### src/rtl/cm0_wakeup_ctrl.sv
// cm0_wakeup_ctrl: Cortex-M0 WIC enable handshake, sensitivity capture and wake detection.
// Define WIC_INPUT_SYNC_EN to pass IRQ/NMI/RXEV through a 2-flop synchronizer before detection.
`timescale 1ns/1ps
module cm0_wakeup_ctrl #(
    parameter int NUMIRQ = 32
) (
    input  logic              SCLK,
    input  logic              HRESET,
    input  logic              WICENREQ,
    output logic              WICENACK,
    output logic              WICDSREQn,
    input  logic              WICDSACKn,
    input  logic              WICLOAD,
    input  logic              WICCLEAR,
    input  logic [NUMIRQ-1:0] WICMASKISR,
    input  logic              WICMASKNMI,
    input  logic              WICMASKRXEV,
    input  logic [NUMIRQ-1:0] IRQ,
    input  logic              NMI,
    input  logic              RXEV,
    output logic [NUMIRQ+1:0] WICSENSE,
    output logic [NUMIRQ+1:0] WICPEND,
    output logic              WAKEUP
);
    localparam int W = NUMIRQ + 2;

    typedef enum logic [1:0] {ST_OFF, ST_REQ, ST_ON} state_e;

    state_e         state_q, state_d;
    logic [W-1:0]   sense_q, sense_d;
    logic [W-1:0]   pend_q, pend_d;
    logic           dsreq_n_q, dsreq_n_d;
    logic           enack_q, enack_d;
    logic           wakeup_q, wakeup_d;
    logic [W-1:0]   raw_in, det_in;

    assign raw_in = {IRQ, NMI, RXEV};

`ifdef WIC_INPUT_SYNC_EN
    logic [W-1:0] sync1_q, sync2_q;

    // Synchronizer is deliberately untouched by WICCLEAR; only reset clears it.
    always_ff @(posedge SCLK or posedge HRESET) begin
        if (HRESET) begin
            sync1_q <= '0;
            sync2_q <= '0;
        end else begin
            sync1_q <= raw_in;
            sync2_q <= sync1_q;
        end
    end
    assign det_in = sync2_q;
`else
    assign det_in = raw_in;
`endif

    always_comb begin
        state_d = state_q;
        sense_d = sense_q;
        pend_d  = pend_q;
        case (state_q)
            ST_OFF: if (WICENREQ) state_d = ST_REQ;
            ST_REQ: begin
                if (!WICENREQ)       state_d = ST_OFF;
                else if (!WICDSACKn) state_d = ST_ON;
            end
            ST_ON: begin
                if (!WICENREQ || WICDSACKn) begin
                    state_d = ST_OFF;
                    sense_d = '0;
                    pend_d  = '0;
                end else begin
                    // Previous-cycle sensitivity gates detection, so a load never self-triggers.
                    pend_d = pend_q | (sense_q & det_in);
                    if (WICLOAD) sense_d = {WICMASKISR, WICMASKNMI, WICMASKRXEV};
                end
            end
            default: state_d = ST_OFF;
        endcase
        if (WICCLEAR) begin
            sense_d = '0;
            pend_d  = '0;
        end
        dsreq_n_d = (state_d == ST_OFF);
        enack_d   = (state_d == ST_ON);
        wakeup_d  = |pend_d;
    end

    always_ff @(posedge SCLK or posedge HRESET) begin
        if (HRESET) begin
            state_q   <= ST_OFF;
            sense_q   <= '0;
            pend_q    <= '0;
            dsreq_n_q <= 1'b1;
            enack_q   <= 1'b0;
            wakeup_q  <= 1'b0;
        end else begin
            state_q   <= state_d;
            sense_q   <= sense_d;
            pend_q    <= pend_d;
            dsreq_n_q <= dsreq_n_d;
            enack_q   <= enack_d;
            wakeup_q  <= wakeup_d;
        end
    end

    assign WICSENSE  = sense_q;
    assign WICPEND   = pend_q;
    assign WICDSREQn = dsreq_n_q;
    assign WICENACK  = enack_q;
    assign WAKEUP    = wakeup_q;
endmodule

### config.mk
export PLATFORM = asap7
export DESIGN_NAME = cm0_wakeup_ctrl
export DESIGN_NICKNAME = d
export VERILOG_FILES = /design/src/rtl/cm0_wakeup_ctrl.sv
export SDC_FILE = /design/constraint.sdc
export NUM_CORES = 1
export LEC_CHECK = 0
export BUFFER_PORTS_ARGS = -buffer_cell BUFx2_ASAP7_75t_R
export CORE_MARGIN = 0.5
export CORE_UTILIZATION = 30
export CORNER = BC
export DETAILED_ROUTE_END_ITERATION = 16
export SLEW_MARGIN = 40
export SYNTH_ARGS = -nofsm -noshare
export SYNTH_HDL_FRONTEND = slang
export SYNTH_SLANG_ARGS = --single-unit
### constraint.sdc
# times in ps, capacitances in fF
create_clock -name SCLK -period 420 [get_ports SCLK]
set_input_delay 84 -clock SCLK [delete_from_list [all_inputs] [get_ports SCLK]]
set_output_delay 84 -clock SCLK [all_outputs]
set_load 2 [all_outputs]
==> metrics.yaml, run 1 <==
run_status:
  status: "finished, final reports clean"
pwr:
  p_clk_frac: 0.422
  p_switching_uw: 135
  powerDensity_nw_per_um2: 6130
  leakagePower_uw: 0.0336
  swShare: 0.327
  ir_drop_uv: 1660
  power_uw: 413
  intPower_uw: 278
  seqPwrFrac: 0.385
  combPwrFrac: 0.193
sta:
  skew_ps: 2.73
  setup_ws_ps: 163
  rsz0062_at_grt: "no"
  tns_ps: 0
  hold_viol_final: 0
  slew_violations: 0
  min_period_ps: 257
  worst_slew_pin_slew_ps: 182
  clock.fmax_ghz: 3.90
  max-slew-margin-rel: 0.432
  min_period_over_period: 0.611
  setup_viol: 0
  whs_ps: 51.4
cts:
  cts_tree: "done"
  h-tree-depth: 3
  clk_latency_ps: 46
  cts_sinks: 72
  clkSlewWorstSetupHoldPaths_ps: 16
  ctsResizeCount: 0
  cts_buffers: 9
  postCtsHoldBufs: 0
  cts.path.max_buffers: 2
  post-cts-setup-buffer-count: 0
  root_buffer: "BUFx4"
worst_setup_path:
  crit_fanout: 39
  worstSetupEndpointType: "flip-flop"
  worstSetupPathType: "reg2reg"
  worst_setup_path_start_kind: "flip-flop"
  slowest_delay_ps: 70
  worst_ep_required_time_ps: 453
  cp_cell_sequence: "INVx4, AND2x2, AO211x2, AND3x1, AO21x2"
  crit_slowest_cell: "AO211x2"
  cp.arrival_ps: 290
synth:
  synth_xor_area_frac: 0.00314
  ys_seq_area_frac: 0.534
  synth-simple-area-share: 0.163
  synthCells: 347
  synth_area_leaders: "DFFASRHQNx1, AND3x1, OA21x2"
  synth_fa_ha_area_frac: 0
  ys.flop_type: "DFFASRHQNx1"
  synthesis.area_um2: 51.1
  synthArstFlopShare: 1.00
  synth_seq_cells: 72
  yosysWarnings: 1
  synth_top_area_cell: "DFFASRHQNx1"
  synth-compound-area-share: 0.199
  synth_top_area_frac: 0.534
  syn_area_per_cell_um2: 0.147
  synth_comb_area_leader: "compound AO/OA/AOI/OAI gates"
  ys_types: 27
placed_design:
  io_buffers: 144
  dpl.hpwl_um: 977
  pre_cts_slack_ps: 162
  gp_congestion: 0.547
  place_area_um2: 65.8
hold_path:
  min_path_type: "in2reg"
final_layout:
  nFillCells: 921
  seqCellArea_um2: 27.3
  layout.nets: 631
  n_antenna_cell: 0
  drive_gt1_frac: 0.421
  multi_input_area_um2: 18.7
  stdcell_area_um2: 67.4
  syn2layout_area_growth_pct: 31.9
job:
  maxCapViolations: 0
global_route:
  grt_pass1_vias: 3950
  track_usage: 0.0821
  grt_pass1_wl_mm: 1.97
  overflow: 0
  grt_max_degree: 49
route:
  vias_per_cell: 6.18
  drcViolationCount: 0
  drt_iter0_drc: 66
  wl_m2_um: 504
  drtPass1Iterations: 4
  vias: 4053
  ant_nets: 0
  wl_per_cell_um: 1.98
  wl_m4_um: 105
  finalWirelength_mm: 1.30
  route.m3.wl_um: 625
floorplan:
  die_w_um: 14.0
  dieHeight_um: 14.0
  coreArea_um2: 168
  dieArea_um2: 197
  initial_utilization: 0.304
  num_rows: 48
  pin_count: 145
-- registers in the layout (all words and copies together) (netlist names) --
name	count
WAKEUP	1
WICDSREQn	1
WICENACK	1
WICPEND	34
WICSENSE	34
state_q	1
-- area by class of cell --
class,instances,area share
inverter,74,0.0491
clock buffer,14,0.0236
sequential,72,0.405
tie,72,0.0467
multi-input combinational,183,0.277
tap,96,0.0415
timing repair buffer,145,0.157
-- critical path: cells and delay by family (launching register included) --
kind            cells  cell delay (ps)
flops               1               55
simple gates        2               85
compound gates      2               83
buf+inv             1               10
-- path summary, 6_finish.rpt --
| check | start | end | slack, ps | depth (start not counted) |
|---|---|---|---|---|
| hold / removal | WICENREQ | WICENACK$_DFF_PP0_ | 51 | 2 |
| max in group asynchronous | HRESET | WICPEND[24]$_DFF_PP0_ | 269 | 3 |
| setup / recovery | WICENACK$_DFF_PP0_ | WICSENSE[18]$_DFFE_PP0P_ | 163 | 5 |
| min in group asynchronous | HRESET | WICPEND[6]$_DFF_PP0_ | 67 | 2 |
| hold reg to reg | WICSENSE[31]$_DFFE_PP0P_ | WICSENSE[31]$_DFFE_PP0P_ | 52 | 2 |
| setup reg to reg | WICENACK$_DFF_PP0_ | WICSENSE[18]$_DFFE_PP0P_ | 163 | 5 |
-- cell usage in the layout, fill, tap and decap left out --
cell type,instances
BUFx2,146
DFFASRHQNx1,72
TIEHIx1,72
INVx1,71
AND3x1,70
OA21x2,36
AO21x2,31
AO22x1,17
BUFx4,9
OR4x1,5
AO21x1,4
AND4x1,4
AND5x1,3
BUFx8,3
NAND2x1,2
NOR2x1,2
INVx2,2
INVx4,1
AND2x2,1
AND3x4,1
NOR2x2,1
AO211x2,1
OA211x2,1
XOR2x2,1
AOI211x1,1
NAND3x1,1
OA31x2,1
BUFx3,1
-- power by group through the flow --
stage / clock network [µW] / registers, µW / logic, µW
after floorplan: 0 / 163 / 54.0
after global placement: 0 / 163 / 79.3
final: 174 / 159 / 79.5
after CTS: 178 / 159 / 80.0
after detailed placement: 0 / 163 / 79.8
after global routing: 186 / 159 / 84.0
-- logic make-up (layout without fill, tap and decap cells) --
group,after synthesis,in the layout
other cells,1,72
simple gates,90,90
compound gates,92,92
flops,72,72
buf+inv,91,233
xor+xnor,1,1
-- cells in the mapped netlist (all sizes together), types with 2 or more instances --
master,number
AO22,17
BUF,17
AND3,71
AO21,35
INV,74
OR4,5
OA21,36
AND5,3
AND4,4
NOR2,3
NAND2,2
DFFASRHQN,72
-- metal layers --
layer | part of all wire | vias up | GRT usage
M1 | - | 1510 | -
M2 | 0.39 | 2180 | 0.181
M3 | 0.48 | 273 | 0.163
M4 | 0.081 | 90 | 0.0251
M5 | 0.049 | 0 | 0.0327
M6 | 0 | 0 | 0
M7 | 0 | - | 0
-- stage by stage --
stage                      util  instances
after global routing      0.401        656
after floorplan               -        418
after CTS                 0.401        656
final                     0.401        656
after global placement    0.392        642
after detailed placement  0.392        642
(Power assumes the default switching activity.)
==> run 2, diff against run 1 <==
- ABC_AREA: not set -> 1
- clock period: 420 -> 220 ps (I/O delays scaled with it)
==> metrics.yaml, run 2 <==
pwr:
  ir_drop_uv: 3410
  power_uw: 839
  seqPwrFrac: 0.363
  combPwrFrac: 0.184
  leakagePower_uw: 0.0357
  powerDensity_nw_per_um2: 11700
  swShare: 0.319
  p_clk_frac: 0.453
  p_switching_uw: 267
  intPower_uw: 571
cts:
  clkSlewWorstSetupHoldPaths_ps: 17
  cts_buffers: 9
  h-tree-depth: 3
  clk_latency_ps: 47
  post-cts-setup-buffer-count: 0
  cts_sinks: 72
  cts.path.max_buffers: 2
  root_buffer: "BUFx4"
  cts_tree: "done"
  ctsResizeCount: 0
  postCtsHoldBufs: 0
synth:
  synthCells: 387
  synthesis.area_um2: 53.7
  synth_seq_cells: 72
  ys_seq_area_frac: 0.508
  synthArstFlopShare: 1.00
  synth_top_area_frac: 0.508
  synthMostInstantiatedCell: "INVx1"
  synth_top_area_cell: "DFFASRHQNx1"
  synth_area_leaders: "DFFASRHQNx1, OAI21x1, INVx1"
  ys_types: 21
  synth_commonest_cells: "INVx1, DFFASRHQNx1, AND2x2, AND3x1, OAI21x1"
  ys.flop_type: "DFFASRHQNx1"
  yosysWarnings: 1
  syn_area_per_cell_um2: 0.139
floorplan:
  dieHeight_um: 14.4
  num_rows: 49
  initial_utilization: 0.304
  die_w_um: 14.4
  dieArea_um2: 207
  pin_count: 145
  coreArea_um2: 176
worst_setup_path:
  worstSetupPathType: "reg2reg"
  crit_fanout: 39
  crit_family: "simple AND/OR/NAND/NOR gates"
  cp_cell_sequence: "INVx2, NOR2x2, AOI21x1, BUFx6f, OAI21x1, NAND3x1, NOR2x1, NAND3x1"
  worst_setup_path_start_kind: "flip-flop"
  crit_slowest_cell: "DFFASRHQNx1"
  cp.arrival_ps: 242
  crit_top_cell: "NAND3x1"
  worstSetupEndpointType: "flip-flop"
  slowest_delay_ps: 54
  critical_path_buf_inv_count: 2
  worst_ep_required_time_ps: 253
job:
  maxCapViolations: 0
sta:
  min_period_ps: 210
  worst_slew_pin_slew_ps: 72.4
  clock.fmax_ghz: 4.77
  max-slew-margin-rel: 0.774
  tns_ps: 0
  min_period_over_period: 0.953
  setup_viol: 0
  slew_violations: 0
  hold_viol_final: 0
  skew_ps: 2.91
  rsz0062_at_grt: "no"
final_layout:
  final_cells: 707
  layout_common_cells: "BUFx2, INVx1, DFFASRHQNx1, TIEHIx1"
  syn2layout_area_growth_pct: 32.9
  final_common_cell: "BUFx2"
  layout.nets: 678
  n_antenna_cell: 0
  drive_gt1_frac: 0.396
  nFillCells: 927
run_status:
  status: "finished, final reports clean"
route:
  drcViolationCount: 0
  wl_per_cell_um: 1.78
  vias_per_cell: 5.80
  ant_nets: 0
  drtPass1Iterations: 4
  vias: 4100
  drt_iter0_drc: 91
  finalWirelength_mm: 1.26
hold_path:
  min_path_type: "in2async"
global_route:
  grt_max_degree: 40
  grt_pass1_vias: 4096
  track_usage: 0.0760
  overflow: 0
  grt_pass1_wl_mm: 1.98
placed_design:
  io_buffers: 144
  dpl.hpwl_um: 985
  numPlacedInstances: 691
  gp_congestion: 0.620
run 2: cell types whose count changed in the layout (fill, tap and decap cells not counted), sizes merged, moves of 14 or more:
cell   change
AND2      +33
AND3      -37
AO22      -17
AOI21     +14
NAND2     +23
NOR2      +21
OA21      -36
OAI21     +33
run 2: worst paths after layout:
kind / from / end / slack [ps] / cells past startpoint
hold reg to reg: WICPEND[24]$_DFF_PP0_ / WICPEND[24]$_DFF_PP0_ / 50 / 3
max in group asynchronous: HRESET / WICSENSE[21]$_DFFE_PP0P_ / 154 / 3
min in group SCLK: WICMASKISR[13] / WICSENSE[15]$_DFFE_PP0P_ / 18 / 3
setup reg to reg: state_q[0]$_DFF_PP0_ / WAKEUP$_DFF_PP0_ / 10 / 8
setup / recovery: state_q[0]$_DFF_PP0_ / WAKEUP$_DFF_PP0_ / 10 / 8
hold / removal: HRESET / WICPEND[6]$_DFF_PP0_ / 9 / 2
run 2: cell type report:
| type | count | area [µm²] | share of cell area |
|---|---|---|---|
| Clock buffer | 15 | 1.88 | 0.0263 |
| Inverter | 84 | 3.76 | 0.0527 |
| Tie cell | 72 | 3.15 | 0.0441 |
| Clock inverter | 1 | 0.0729 | 0.00102 |
| Tap cell | 98 | 2.86 | 0.0400 |
| Sequential cell | 72 | 27.3 | 0.382 |
| Timing Repair Buffer | 154 | 11.7 | 0.163 |
| Multi-Input combinational cell | 211 | 20.7 | 0.290 |
run 2: cells by family (layout without fill, tap and decap cells):
family | Yosys count | in the layout | share of synthesized area
buffers and inverters | 103 | 254 | 0.106
AND/OR/NAND/NOR | 121 | 121 | 0.205
AO/OA/AOI/OAI | 90 | 90 | 0.181
flip-flops | 72 | 72 | 0.508
other | 1 | 72 | 0.000814
run 2: layer usage:
metal | wire length [µm] | share of wire | global-route usage | up-vias
M2 | 469 | 0.37 | 0.165 | 2201
M3 | 607 | 0.48 | 0.148 | 259
M6 | 0 | 0 | 0 | 0
M7 | 0 | 0 | 0 | -
M5 | 54 | 0.043 | 0.0270 | 0
M4 | 125 | 0.10 | 0.0340 | 89
M1 | - | - | - | 1551
run 2: per-stage QoR:
| stage | hold slack (ps) | util | instance area, µm² | setup slack (ps) |
|---|---|---|---|---|
| 6_report | 9.19 | 0.405 | 71.4 | 10.4 |
| 5_1_grt | 8.08 | 0.405 | 71.4 | 3.66 |
| 4_1_cts | 9.37 | 0.405 | 71.4 | 17.7 |
| 3_5_place_dp | 49.8 | 0.393 | 69.4 | 21.7 |
| 3_3_place_gp | 49.8 | 0.393 | 69.4 | 24.5 |
| 2_1_floorplan | 52.8 | - | 56.8 | 32.3 |
run 2: power by group through the flow:
stage                     sequential (µW)  clock, µW  combinational [µW]
after floorplan                       312          0                 104
after global placement                312          0                 153
after detailed placement              313          0                 154
after CTS                             304        386                 155
after global routing                  305        400                 163
final                                 304        380                 154
run 2: worst reg2reg max path: stages (launching register included):
cell and delay (ps):
DFFASRHQNx1 54, INVx2 16, NOR2x2 16, AOI21x1 15
BUFx6f 26, OAI21x1 27, NAND3x1 17, NOR2x1 13
NAND3x1 13
